**src/rtl/shot_clock_ctrl.sv**
```systemverilog
// Shot-clock sequencing controller.
// Conditions the start/pause and reset pushbuttons, runs the IDLE/RUN/PAUSE/EXPIRED
// state machine, and drives load, load_val, the 1 s decrement strobe and the
// decimal-point flash used once the countdown has expired.
module shot_clock_ctrl #(
    parameter int         TICK_DIV   = 50_000_000,
    parameter int         FLASH_DIV  = 25_000_000,
    parameter int         DEB_CYCLES = 500_000,
    parameter logic [7:0] PRESET_HI  = 8'd30,
    parameter logic [7:0] PRESET_LO  = 8'd24
) (
    input  logic       cin,
    input  logic       rst_n,
    input  logic       btn_run_n,
    input  logic       btn_rst_n,
    input  logic       sw,
    input  logic       cnt_zero,
    output logic       load,
    output logic [7:0] load_val,
    output logic       dec_en,
    output logic       flash,
    output logic [1:0] state
);

    localparam logic [1:0] S_IDLE    = 2'd0;
    localparam logic [1:0] S_RUN     = 2'd1;
    localparam logic [1:0] S_PAUSE   = 2'd2;
    localparam logic [1:0] S_EXPIRED = 2'd3;

    localparam int PW = (TICK_DIV   > 1) ? $clog2(TICK_DIV)   : 1;
    localparam int FW = (FLASH_DIV  > 1) ? $clog2(FLASH_DIV)  : 1;
    localparam int DW = (DEB_CYCLES > 1) ? $clog2(DEB_CYCLES) : 1;

    localparam logic [PW-1:0] PRE_LAST   = PW'(TICK_DIV - 1);
    localparam logic [FW-1:0] FLASH_LAST = FW'(FLASH_DIV - 1);
    localparam logic [DW-1:0] DEB_LAST   = DW'(DEB_CYCLES - 1);

    // Button index 0 is start/pause, index 1 is count-reset.
    logic [1:0]    btn_raw;
    logic [1:0]    btn_p0;
    logic [1:0]    btn_p1;
    logic [1:0]    deb_lvl;
    logic [1:0]    press;
    logic [DW-1:0] deb_cnt [2];

    logic          run_ev;
    logic          rst_ev;
    logic          enter_exp;
    logic [PW-1:0] presc;
    logic          dec_p1;
    logic [FW-1:0] flash_cnt;

    assign btn_raw = {btn_rst_n, btn_run_n};

    // Synchronize both buttons, debounce them, and emit a one-cycle pulse on each accepted press.
    always_ff @(posedge cin) begin
        if (!rst_n) begin
            btn_p0  <= 2'b11;
            btn_p1  <= 2'b11;
            deb_lvl <= 2'b11;
            press   <= 2'b00;
            for (int i = 0; i < 2; i++) begin
                deb_cnt[i] <= '0;
            end
        end else begin
            // stage p0 -> p1: two-flop synchronizer
            btn_p0 <= btn_raw;
            btn_p1 <= btn_p0;
            // stage p1 -> debounced level and press pulse
            for (int i = 0; i < 2; i++) begin
                press[i] <= 1'b0;
                if (btn_p1[i] == deb_lvl[i]) begin
                    deb_cnt[i] <= '0;
                end else if (deb_cnt[i] == DEB_LAST) begin
                    deb_cnt[i] <= '0;
                    deb_lvl[i] <= btn_p1[i];
                    // Only the released->pressed (1->0) change is an event.
                    press[i]   <= deb_lvl[i];
                end else begin
                    deb_cnt[i] <= deb_cnt[i] + DW'(1);
                end
            end
        end
    end

    assign run_ev    = press[0];
    assign rst_ev    = press[1];
    assign enter_exp = (state == S_RUN) && cnt_zero && !rst_ev;

    assign load     = (state == S_IDLE);
    assign load_val = sw ? PRESET_HI : PRESET_LO;
    // A strobe registered on the wrap is suppressed if the count has meanwhile hit zero.
    assign dec_en   = dec_p1 & ~cnt_zero;

    // Run/pause/expire state machine with the 1 s prescaler and registered decrement strobe.
    always_ff @(posedge cin) begin
        if (!rst_n) begin
            state  <= S_IDLE;
            presc  <= '0;
            dec_p1 <= 1'b0;
        end else begin
            dec_p1 <= 1'b0;
            if (rst_ev) begin
                state <= S_IDLE;
                presc <= '0;
            end else begin
                case (state)
                    S_IDLE: begin
                        if (run_ev) begin
                            state <= S_RUN;
                            presc <= '0;
                        end
                    end
                    S_RUN: begin
                        if (cnt_zero) begin
                            state <= S_EXPIRED;
                            presc <= '0;
                        end else if (run_ev) begin
                            // Prescaler holds so the resumed second is only partially restarted.
                            state <= S_PAUSE;
                        end else if (presc == PRE_LAST) begin
                            presc  <= '0;
                            dec_p1 <= 1'b1;
                        end else begin
                            presc <= presc + PW'(1);
                        end
                    end
                    S_PAUSE: begin
                        if (run_ev) begin
                            state <= S_RUN;
                        end
                    end
                    default: begin
                        // EXPIRED: start/pause is ignored, only a reset event leaves.
                        state <= S_EXPIRED;
                    end
                endcase
            end
        end
    end

    // Decimal-point flash: lit on entry to EXPIRED, toggles every FLASH_DIV cycles, dark elsewhere.
    always_ff @(posedge cin) begin
        if (!rst_n) begin
            flash     <= 1'b0;
            flash_cnt <= '0;
        end else if (enter_exp) begin
            flash     <= 1'b1;
            flash_cnt <= '0;
        end else if ((state == S_EXPIRED) && !rst_ev) begin
            if (flash_cnt == FLASH_LAST) begin
                flash_cnt <= '0;
                flash     <= ~flash;
            end else begin
                flash_cnt <= flash_cnt + FW'(1);
            end
        end else begin
            flash     <= 1'b0;
            flash_cnt <= '0;
        end
    end

endmodule

```
**config.mk**
```make
export PLATFORM = asap7
export DESIGN_NAME = shot_clock_ctrl
export DESIGN_NICKNAME = d
export VERILOG_FILES = /design/src/rtl/shot_clock_ctrl.sv
export SDC_FILE = /design/constraint.sdc
export NUM_CORES = 1
export LEC_CHECK = 0
export ABC_AREA = 1
export ABC_CLOCK_PERIOD_IN_PS = 247
export BUFFER_PORTS_ARGS = -buffer_cell BUFx2_ASAP7_75t_R
export CELL_PAD_IN_SITES_DETAIL_PLACEMENT = 1
export CELL_PAD_IN_SITES_GLOBAL_PLACEMENT = 1
export CORE_AREA = 1.2 1.2 15 15.2
export CORNER = TC
export CTS_BUF_LIST = BUFx16f_ASAP7_75t_R
export DETAILED_ROUTE_END_ITERATION = 6
export DIE_AREA = 0 0 16.2 16.4
export GPL_ROUTABILITY_DRIVEN = 0
export PLACE_DENSITY = 0.83
export SLEW_MARGIN = 20
export SYNTH_ARGS = -nofsm -noshare
export SYNTH_HDL_FRONTEND = slang
export SYNTH_SLANG_ARGS = --single-unit
```
**constraint.sdc**
```tcl
# times in ps, capacitances in fF
create_clock -name cin -period 247 [get_ports cin]
set_clock_uncertainty 10 [all_clocks]
set_input_delay 12.35 -clock cin [delete_from_list [all_inputs] [get_ports cin]]
set_output_delay 12.35 -clock cin [all_outputs]
set_load 1 [all_outputs]
```
; ---- After elaboration in Yosys (flattened, before gate mapping)
; Memories as Yosys holds them, arrays and structs flattened.
; Index checks and enable logic that the tools add are counted.
[word_totals]
memories = 1
wordCells = 105
latchBits = 0
regBits = 63
out_inout_bits = 13
romBits = 0
inputBits = 6
mem_bits_rw = 38
[mem_list]
columns = memory, words, width, rd, rd_clocked_by_memory_dff, write_ports, line_no
row1 = deb_cnt, 2, 19, 2, 0, 2, 44  ; logic [DW-1:0] deb_cnt [2];
[classes]
n_addsub = 4
multipliers = 0
bitwise_logic = 16
shift = 0
n_eq_ne = 14
reduce_logical = 16
magnitude_cmp = 0
muxes = 43
div_mod_pow = 0
[ops]
columns = operator, count
row1 = $mux W19, 6
row2 = $mux W26, 4
row3 = $pmux W26 S2, 1
row4 = $add A19 B1 Y19 const B, 2
row5 = $eq A19 B19 Y1 const B, 2
row6 = $mux W1, 27
row7 = $add A26 B1 Y26 const B, 1
row8 = $eq A26 B26 Y1 const B, 1
row9 = $add A25 B1 Y25 const B, 1
row10 = $eq A25 B25 Y1 const B, 1
row11 = $not A1 Y1, 9
row12 = $mux W2, 3
row13 = $ne A3 B3 Y1 const B, 2
row14 = $or A1 B1 Y1, 6
row15 = $reduce_and A2 Y1, 3
row16 = $reduce_or A3 Y1, 2
row17 = $reduce_or A5 Y1, 1
row18 = $eq A2 B2 Y1 const B, 2
row19 = $ne A2 B1 Y1 const B, 2
row20 = $pmux W2 S2, 1
row21 = $reduce_or A2 Y1, 2
row22 = $reduce_or A4 Y1, 1
row23 = $logic_and A1 B1 Y1, 3
row24 = $mux W3, 1
row25 = 8 further kinds, 9

; ---- Logic depth before layout (Yosys ltp)
; Gate-level depths: netlist of run 1.
; An unclocked memory read counts as a cell.
[logic_depth]
depth_word = 8
depth_mapped = 10
mapped_depth_nobuf = 9

; ---- Least setup slack after synthesis of run 1
; OpenSTA, ideal clock, no wires.
[synth_timing]
path_kind = register to register
startpoint = register presc[6]
endpoint = register presc[8]
path_buffers = 1
path_stages_with_launch = 9
slack_ps = -38.1
setup_time_ps = 19.7
t_required_ps = 217.3
t_arrival_ps = 255.4
period_less_slack_ps = 285.1
path_cell_list = DFFHQNx1 > INVx1 > NAND3x1 > NOR2x1 > NAND2x1 > NOR2x2 > AOI21x1 > BUFx6f > AND3x4
[synth_via]
elab_chain_cells = 5
elab_cells_between_ends = 6
cone_classes = add/sub (1) / eq/ne (1) / mux (4)
[synth_rtl]
columns = item, line_no
row1 = "start, declared", 49  ; logic [PW-1:0] presc;
row2 = "start signal, assigned", 125  ; presc <= presc + PW'(1);
row3 = $add A26 B1 Y26 / $eq A26 B26 Y1 (equally long branches), "125, 121"
row4 = $mux W26 *, 121  ; end else if (presc == PRE_LAST) begin
row5 = $mux W26 *, 118  ; end else if (run_ev) begin
row6 = $mux W26 *, 115  ; if (cnt_zero) begin
row7 = $pmux W26 S2 *, 107  ; case (state)
; Mark *: on every way between the ends. The rest lies on a longest branch, timed or not. The select of a mux whose other input is x is not followed.
; A chain may end at the register's enable or synchronous reset.

; ---- Worst setup path in the final report of run 1
[layout_timing]
startpoint = register presc[1]
endpoint = register presc[12]
; Same word-level chain as after synthesis.

==> flow_summary.toml, run 1 <==
[setup_path]
cp.required_ps = 273
crit_path_top_delay_cell = "DFFHQNx1"
max_stage_delay_ps = 65
path_max_fanout = 3
endpoint_kind = "register"
cp_cell_sequence = "NOR2x2, NAND2x2, NOR2x2, NAND2x2, NOR2x2, NAND2x2, INVx2, NAND2x1, AND3x4"
critPathKind = "reg -> reg"
r2r_cells = 9
r2r-start = "presc[1]"
regToRegSetupSlack_ps = -43
worstReg2RegEnd = "presc[12]"
worstPathArrival_ps = 316
setup.worst_path.start_class = "register"

[power]
p_leak_uw = 0.132
irDropWorstVdd_mv = 3.79
pwr_density_cell_mw_per_mm2 = 8820
power_uw = 1020

[layout]
area_growth_pct = 36.3
layout.nets = 891
fin_util_pct = 61.5
fin_area_um2 = 116
drive_gt1_share_pct = 49.7
antennaDiodeCount = 0

[detailed_routing]
wl_per_cell_um = 2.77
vias = 6858
antenna_left = 0
route.detailed.drc = 0
routed_wl_um = 2750
vias_per_cell = 6.91
first_pass_iters = 4
first_iter_violations = 70

[die]
io_pins = 19
die_w_um = 16.2
std_cell_rows = 51
die-height_um = 16.4
die_area_um2 = 266
coreArea_um2 = 189
start_util_pct = 45.2

[clock_network]
cts_tree = "built"
cts_root_buffer = "BUFx16f"
cts_made_buffers = 9
htreeDepth = 3
clk_pin_slew_ps = 14
clkSinkCount = 101
clock_latency_ps = 54
clk_path_buf_depth = 2

[yosys]
ys_async_sr_fraction_pct = 0
ys.flop_type = "DFFHQNx1"
synth_top_cell_by_area = "DFFHQNx1"
syn_area_um2 = 85.3
ys_types = 34
synth.avg_cell_area_um2 = 0.131
synth_top_area_share_pct = 34.5
ys_warn_count = 1
synthCells = 652
synthTopCellsByCount = "DFFHQNx1, INVx1, NAND2x1, NOR2x1, AND3x1"
synth_area_leaders = "DFFHQNx1, NAND2x1, NOR2x1"
ys_seq_elements = 101
yosysSeqAreaShare_pct = 34.5
yosysMostFrequentCell = "DFFHQNx1"

[global_route]
grt.overflow.total = 0
grt_pass1_vias = 6530
grt_max_degree = 18
track_usage_pct = 10.6
grt_pass1_wl_um = 3520

[worst_hold_path]
hp-class = "in -> reg"
hold_path_depth = 3
min_from = "rst_n"
min_to = "flash_cnt[0]"

[place]
portBuffers = 9
pre_cts_slack_ps = -30.2
dp_hpwl_um = 1300
placed_area_um2 = 101

[sta]
finalHoldViolations = 0
period_needed_ps = 290
setup_viol = 84
rsz0062_at_grt = "yes"
holdWs_ps = 7.36
finalCritPeriodShare_pct = 117
relSlewSlack_pct = 79.4
worst_pin_slew_ps = 66.0
finalMaxSlewViolations = 0
layout_setup_ws_ps = -43.2
fmax_mhz = 3450

[flow_run]
max_cap_viol_count = 0

[status]
status = "finished with violations"
violations = "setup timing"
==> cell usage in the layout, fill, tap and decap left out, types with 10 or more instances in the layout <==
cell / Yosys / layout
AO21x1: 14 / 14
AND2x2: 29 / 21
INVx1: 88 / 76
XOR2x2: 19 / 19
INVx2: 6 / 18
OAI21x1: 14 / 14
BUFx6f: 4 / 27
NAND2x2: 12 / 26
NAND3x1: 22 / 17
BUFx2: 9 / 15
AND3x1: 45 / 39
DFFHQNx1: 101 / 100
OR3x1: 15 / 15
AND3x4: 18 / 20
AOI21x1: 20 / 20
NAND2x1: 77 / 63
BUFx3: 2 / 189
NOR3x1: 15 / 13
AND4x1: 11 / 11
NOR2x1: 66 / 50
NOR2x2: 28 / 44
BUFx16f: 0 / 10
==> power by group <==
part / internal, uW / leakage (uW) / switching, uW / total, uW
Sequential: 487 / 0.0221 / 1.05 / 488
Clock: 290 / 0.00572 / 221 / 511
Combinational: 10.2 / 0.104 / 14.7 / 25.0
Total: 788 / 0.132 / 237 / 1020
==> worst max path at each step <==
stage / startpoint / to / slack, ps / depth (start not counted)
6_report: presc[1] / presc[12] / -43 / 9
5_1_grt: presc[1] / presc[12] / -46 / 9
4_1_cts: state[0] / presc[10] / -22 / 9
3_5_place_dp: state[0] / presc[18] / -30 / 10
3_3_place_gp: state[0] / presc[18] / -25 / 10
2_1_floorplan: presc[16] / presc[8] / -36 / 9
==> layer usage <==
layer,up-vias,GRT usage [%],routed length (um)
M1,2510,-,-
M2,3965,19.5,946
M4,39,1.31,137
M6,0,0.0236,0
M7,-,0,0
M5,3,2.57,68
M3,341,27.0,1590
==> sequential cells by signal, summed over array words and instances (netlist names) <==
register,cells
deb_lvl,2
state,2
presc,26
flash_cnt,25
btn_p1,2
press,2
deb_cnt,38
btn_p0,2
flash,1
dec_p1,1
==> worst max-delay path: cells and delay by family (launching register included) <==
family / cells / cell delay (ps)
buffers and inverters: 1 / 12
DFF: 1 / 65
and+or+nand+nor: 8 / 185
==> what timing repair did <==
action,4_1_cts,5_1_grt
endpoints found under the setup margin,72,89
hold buffers,6,0
pin swaps,50,51
endpoints found under the hold margin,7,0
resized for setup,49,28
setup buffers,37,35
gates cloned,2,3
==> area by class of cell <==
cell class,instances,area [um2]
fill,1287,72.6
multi-input combinational,434,52.7
sequential,101,29.5
timing repair buffer,235,22.2
inverter,97,4.67
clock buffer,10,3.21
tap,102,2.97
clock inverter,6,0.729
tie,6,0.262
timing repair inverter,1,0.0729
==> cell families after synthesis <==
group | count (synthesis) | share of synthesized area (%)
and+or+nand+nor | 350 | 45.2
buffers and inverters | 115 | 7.62
DFF | 101 | 34.5
AOI/OAI and AO/OA | 60 | 8.00
xor gates and xnor gates | 24 | 4.51
other | 2 | 0.103
==> stage by stage <==
stage,TNS [ps],cells
2_1_floorplan,-1487,656
3_3_place_gp,-995,897
3_5_place_dp,-1360,897
6_report,-1771,992
5_1_grt,-2304,992
4_1_cts,-648,957
Note: power is estimated with default switching activity, not from simulation.
==> run 2: changes to the inputs <==
==> constraint.sdc (replaced) <==
# times in ps, capacitances in fF
create_clock -name cin -period 247 [get_ports cin]
set_clock_uncertainty 10 [all_clocks]
set_input_delay 24.7 -clock cin [delete_from_list [all_inputs] [get_ports cin]]
set_output_delay 24.7 -clock cin [all_outputs]
set_load 1 [all_outputs]
==> run 2 against run 1 <==
Effect of this change: the flow still finishes with violations (setup timing); via count shrank 4.5%; sequential share of layout area grew 0.46 points; non-clock buffer count shrank 24; combinational power shrank 2%; worst setup slack gained 5.6 ps; power grew 0.44%; final area shrank 1.7%; critical endpoint unchanged; largest cell class unchanged.
==> flow_summary.toml, run 2 (synthesis gave the netlist of run 1 again) <==
[setup_path]
worstPathArrival_ps = 311
path_max_fanout = 4
endpoint_kind = "register"
regToRegSetupSlack_ps = -38
setup.worst_path.start_class = "register"
r2r-start = "state[0]"
critPathKind = "reg -> reg"
worstReg2RegEnd = "presc[12]"
r2r_cells = 9
cp.required_ps = 273

[die]
die_area_um2 = 266
start_util_pct = 45.2
die-height_um = 16.4
die_w_um = 16.2
coreArea_um2 = 189
std_cell_rows = 51
io_pins = 19

[clock_network]
cts_root_buffer = "BUFx16f"
clk_path_buf_depth = 2
clock_latency_ps = 52
clkSinkCount = 101
cts_tree = "built"
cts_made_buffers = 9
clk_pin_slew_ps = 16
htreeDepth = 3

[layout]
reg_top3 = "deb_cnt (38), presc (26), flash_cnt (25)"
largest_register = "deb_cnt"
most-common-layout-cells = "BUFx3, DFFHQNx1, INVx1, NAND2x1, NOR2x1"
largest_reg_flops = 38
final_common_cell = "BUFx3"
seqCellArea_um2 = 29.5
multi_input_area_um2 = 52.6
n_fill_cell = 1286
area_growth_pct = 33.9
drive_gt1_share_pct = 48.3
layout.nets = 867
antennaDiodeCount = 0
fin_util_pct = 60.5

[place]
dp_hpwl_um = 1270
pre_cts_slack_ps = -30.4
portBuffers = 9

[sta]
finalCritPeriodShare_pct = 115
holdWs_ps = 6.43
period_needed_ps = 285
fmax_mhz = 3510
setup_viol = 93
relSlewSlack_pct = 82.1
finalHoldViolations = 0
worst_pin_slew_ps = 57.3
rsz0062_at_grt = "yes"
finalMaxSlewViolations = 0
layout_setup_ws_ps = -37.6

[detailed_routing]
wl_m4_um = 121
routed_wl_um = 2450
vias_per_cell = 6.77
routedLengthm2_um = 846
vias = 6550
first_pass_iters = 4
m3_length_um = 1420
wl_per_cell_um = 2.53
route.detailed.drc = 0
antenna_left = 0
first_iter_violations = 99

[global_route]
grt_pass1_vias = 6261
grt.overflow.total = 0
grt_max_degree = 19
grt_pass1_wl_um = 3120
track_usage_pct = 9.10

[power]
pwr_density_cell_mw_per_mm2 = 9010
irDropWorstVdd_mv = 3.84
p_leak_uw = 0.126

[status]
status = "finished with violations"
violations = "setup timing"

[worst_hold_path]
hp-class = "in -> reg"
min_to = "btn_p0[1]"
hold_path_depth = 3
min_from = "btn_rst_n"

[flow_run]
max_cap_viol_count = 0
[run 2: critical path, stage by stage, from the launching register on]
cell and delay, ps:
DFFHQNx2 73, BUFx3 29, NOR3x1 20, NOR2x2 20, NAND2x2 22, NOR2x2 19
NAND2x2 19, INVx2 12, NAND2x1 14, AND3x4 28
[run 2: metal layers]
| layer | part of all wire (%) | track usage (%) | vias to the layer above |
|---|---|---|---|
| M7 | 0 | 0 | - |
| M6 | 0 | 0.0236 | 0 |
| M5 | 2.3 | 1.58 | 3 |
| M4 | 4.9 | 1.62 | 43 |
| M3 | 58 | 21.9 | 282 |
| M2 | 35 | 18.2 | 3757 |
| M1 | - | - | 2465 |
[run 2: power breakdown]
group | internal [uW] | total [uW] | switching (uW)
sequential | 487 | 488 | 1.05
combinational | 9.95 | 24.4 | 14.4
clock | 292 | 517 | 224
[run 2: worst max-delay path by stage]
stage	to	slack, ps	from	depth (start not counted)
2_1_floorplan	presc[8]	-36	presc[16]	9
3_3_place_gp	presc[18]	-25	state[0]	10
3_5_place_dp	presc[18]	-30	state[0]	10
4_1_cts	presc[18]	-25	state[0]	10
5_1_grt	presc[12]	-41	state[0]	9
6_report	presc[12]	-38	state[0]	9
[run 2: cell type report]
| cell class | count | area share [%] |
|---|---|---|
| clock buffer | 10 | 2.81 |
| clock inverter | 6 | 1.06 |
| inverter | 97 | 4.10 |
| multi-input combinational | 434 | 46.1 |
| sequential | 101 | 25.8 |
| tap | 102 | 2.60 |
| tie | 6 | 0.230 |
| timing repair buffer | 211 | 17.3 |
| timing repair inverter | 1 | 0.0638 |
[run 2: through the flow]
step	setup TNS [ps]	area, um2	power (uW)	std cells
CTS	-974	109	1020	934
global route	-2453	114	1040	968
finish	-1916	114	1030	968
floorplan	-1487	86.4	519	656
detailed placement	-1255	102	524	899
global placement	-983	102	523	899
[run 2: repair_timing]
action / in CTS / in global routing
pin swaps: 13 / 45
endpoints found under the hold margin: 4 / 0
gates resized for setup: 25 / 47
setup buffers: 16 / 32
hold buffers: 3 / 0
cloned: 1 / 4
setup endpoints to repair: 65 / 91
==> run 3: changes to the inputs <==
- BUFFER_PORTS_ARGS: -buffer_cell BUFx2_ASAP7_75t_R -> not set
- DONT_BUFFER_PORTS: not set -> 1
- PLACE_DENSITY: 0.83 -> 0.81
==> run 3 against run 2 <==
Effect of this change: the run still ends with setup timing unresolved; combinational power shrank 12%; worst hold slack gained 1.6 ps; register-to-register slack is essentially flat; global-route usage grew 0.90 points; first-iteration DRC count shrank 6.1%; die area is the same; cell count shrank 1.3%; largest cell class unchanged; largest power group unchanged.
==> flow_summary.toml, run 3 (synthesis gave the netlist of run 1 again) <==
[status]
status = "finished with violations"
violations = "setup timing"

[sta]
rsz0062_at_grt = "yes"
layout_setup_ws_ps = -36.5
worst_pin_slew_ps = 68.9
finalMaxSlewViolations = 0
timing.setup.tns_ps = -1368
fmax_mhz = 3530
relSlewSlack_pct = 78.5
setup_viol = 83
period_needed_ps = 284
finalCritPeriodShare_pct = 115
finalHoldViolations = 0

[clock_network]
cts_tree = "built"
cts_made_buffers = 9
htreeDepth = 3
clk_path_buf_depth = 2
clock_latency_ps = 51
cts_root_buffer = "BUFx16f"
clkSinkCount = 101
clk_pin_slew_ps = 15

[global_route]
grt_pass1_vias = 6308
grt.overflow.total = 0
grt_pass1_wl_um = 3360
track_usage_pct = 9.99
grt_max_degree = 19

[place]
pre_cts_slack_ps = -29.1
portBuffers = 0
dp.cells = 879
dp_hpwl_um = 1280

[detailed_routing]
wl_per_cell_um = 2.63
first_iter_violations = 93
vias = 6501
route.detailed.drc = 0
routed_wl_um = 2510
vias_per_cell = 6.81
first_pass_iters = 4
antenna_left = 0

[die]
die_w_um = 16.2
start_util_pct = 45.2
std_cell_rows = 51
io_pins = 19
coreArea_um2 = 189
die-height_um = 16.4
die_area_um2 = 266

[layout]
antennaDiodeCount = 0
final_common_cell = "BUFx3"
most-common-layout-cells = "BUFx3, DFFHQNx1, INVx1, NAND2x1, NOR2x1"
layout.nets = 854
n_fill_cell = 1255
reg_top3 = "deb_cnt (38), presc (26), flash_cnt (25)"
drive_gt1_share_pct = 46.7
largest_register = "deb_cnt"
largest_reg_flops = 38
area_growth_pct = 32.2
layoutNonFillerInstCount = 955

[setup_path]
path_max_fanout = 4
cp.required_ps = 271
regToRegSetupSlack_ps = -37
setup.worst_path.start_class = "register"
r2r_cells = 7
worstReg2RegEnd = "presc[15]"
worstPathArrival_ps = 308
critPathKind = "reg -> reg"
endpoint_kind = "register"
startpoint = "presc[1]"
r2r-start = "presc[1]"

[worst_hold_path]
hp-class = "in -> reg"
min_from = "btn_rst_n"
hold_path_depth = 3
min_to = "btn_p0[1]"

[flow_run]
max_cap_viol_count = 0

[power]
irDropWorstVdd_mv = 4.47
p_leak_uw = 0.124
pwr_density_cell_mw_per_mm2 = 9110
-- run 3: critical path: stages, from the launching register on --
cell	delay (ps)
DFFHQNx1	64
NOR2x2	26
BUFx6f	24
NAND3x2	21
NOR3x1	28
NAND3x1	32
XNOR2x2	44
NOR2x1	14
-- run 3: area by class of cell --
class | count | area [um2] | share of cell area (%)
inverters | 97 | 4.64 | 4.11
clock inverters | 6 | 1.02 | 0.905
repair buffers | 198 | 18.9 | 16.7
repair inverters | 1 | 0.0729 | 0.0646
clock buffers | 10 | 3.21 | 2.84
tie cells | 6 | 0.262 | 0.233
flip-flops and latches | 101 | 29.5 | 26.1
well taps | 102 | 2.97 | 2.64
multi-input cells | 434 | 52.2 | 46.3
-- run 3: through the flow --
stage	hold slack, ps	instance area, um2	utilization, %	power (uW)
final	8.01	113	59.7	1030
after global routing	5.39	113	59.7	1040
after CTS	5.39	109	57.7	1020
after detailed placement	12.3	100	52.9	519
after global placement	12.0	100	52.9	519
after floorplan	25.4	86.4	-	519
-- run 3: worst max-delay path by stage --
| stage | endpoint | slack (ps) |
|---|---|---|
| 6_report | presc[15] | -37 |
| 3_5_place_dp | presc[25] | -29 |
| 3_3_place_gp | presc[25] | -19 |
| 2_1_floorplan | presc[8] | -36 |
| 4_1_cts | presc[12] | -18 |
| 5_1_grt | presc[15] | -40 |
-- run 3: what timing repair did --
item | CTS | global route
cloned | 1 | 2
resized for setup | 29 | 28
pin swaps | 31 | 59
hold endpoints to repair | 17 | 0
setup buffers | 24 | 29
hold buffers | 7 | 0
setup endpoints to repair | 54 | 82
-- run 3: where the power goes --
part / internal (uW) / total, uW / switching, uW
registers: 488 / 489 / 0.995
clock network: 293 / 517 / 224
logic: 8.07 / 21.4 / 13.2
-- run 3: per-layer routing --
| metal | GRT usage, % | up-vias | part of all wire (%) | wire length, um |
|---|---|---|---|---|
| M4 | 1.81 | 63 | 5.2 | 130 |
| M7 | 0 | - | 0 | 0 |
| M3 | 24.5 | 290 | 58 | 1450 |
| M1 | - | 2437 | - | - |
| M5 | 1.89 | 2 | 2.7 | 68 |
| M6 | 0 | 0 | 0 | 0 |
| M2 | 19.4 | 3709 | 34 | 860 |
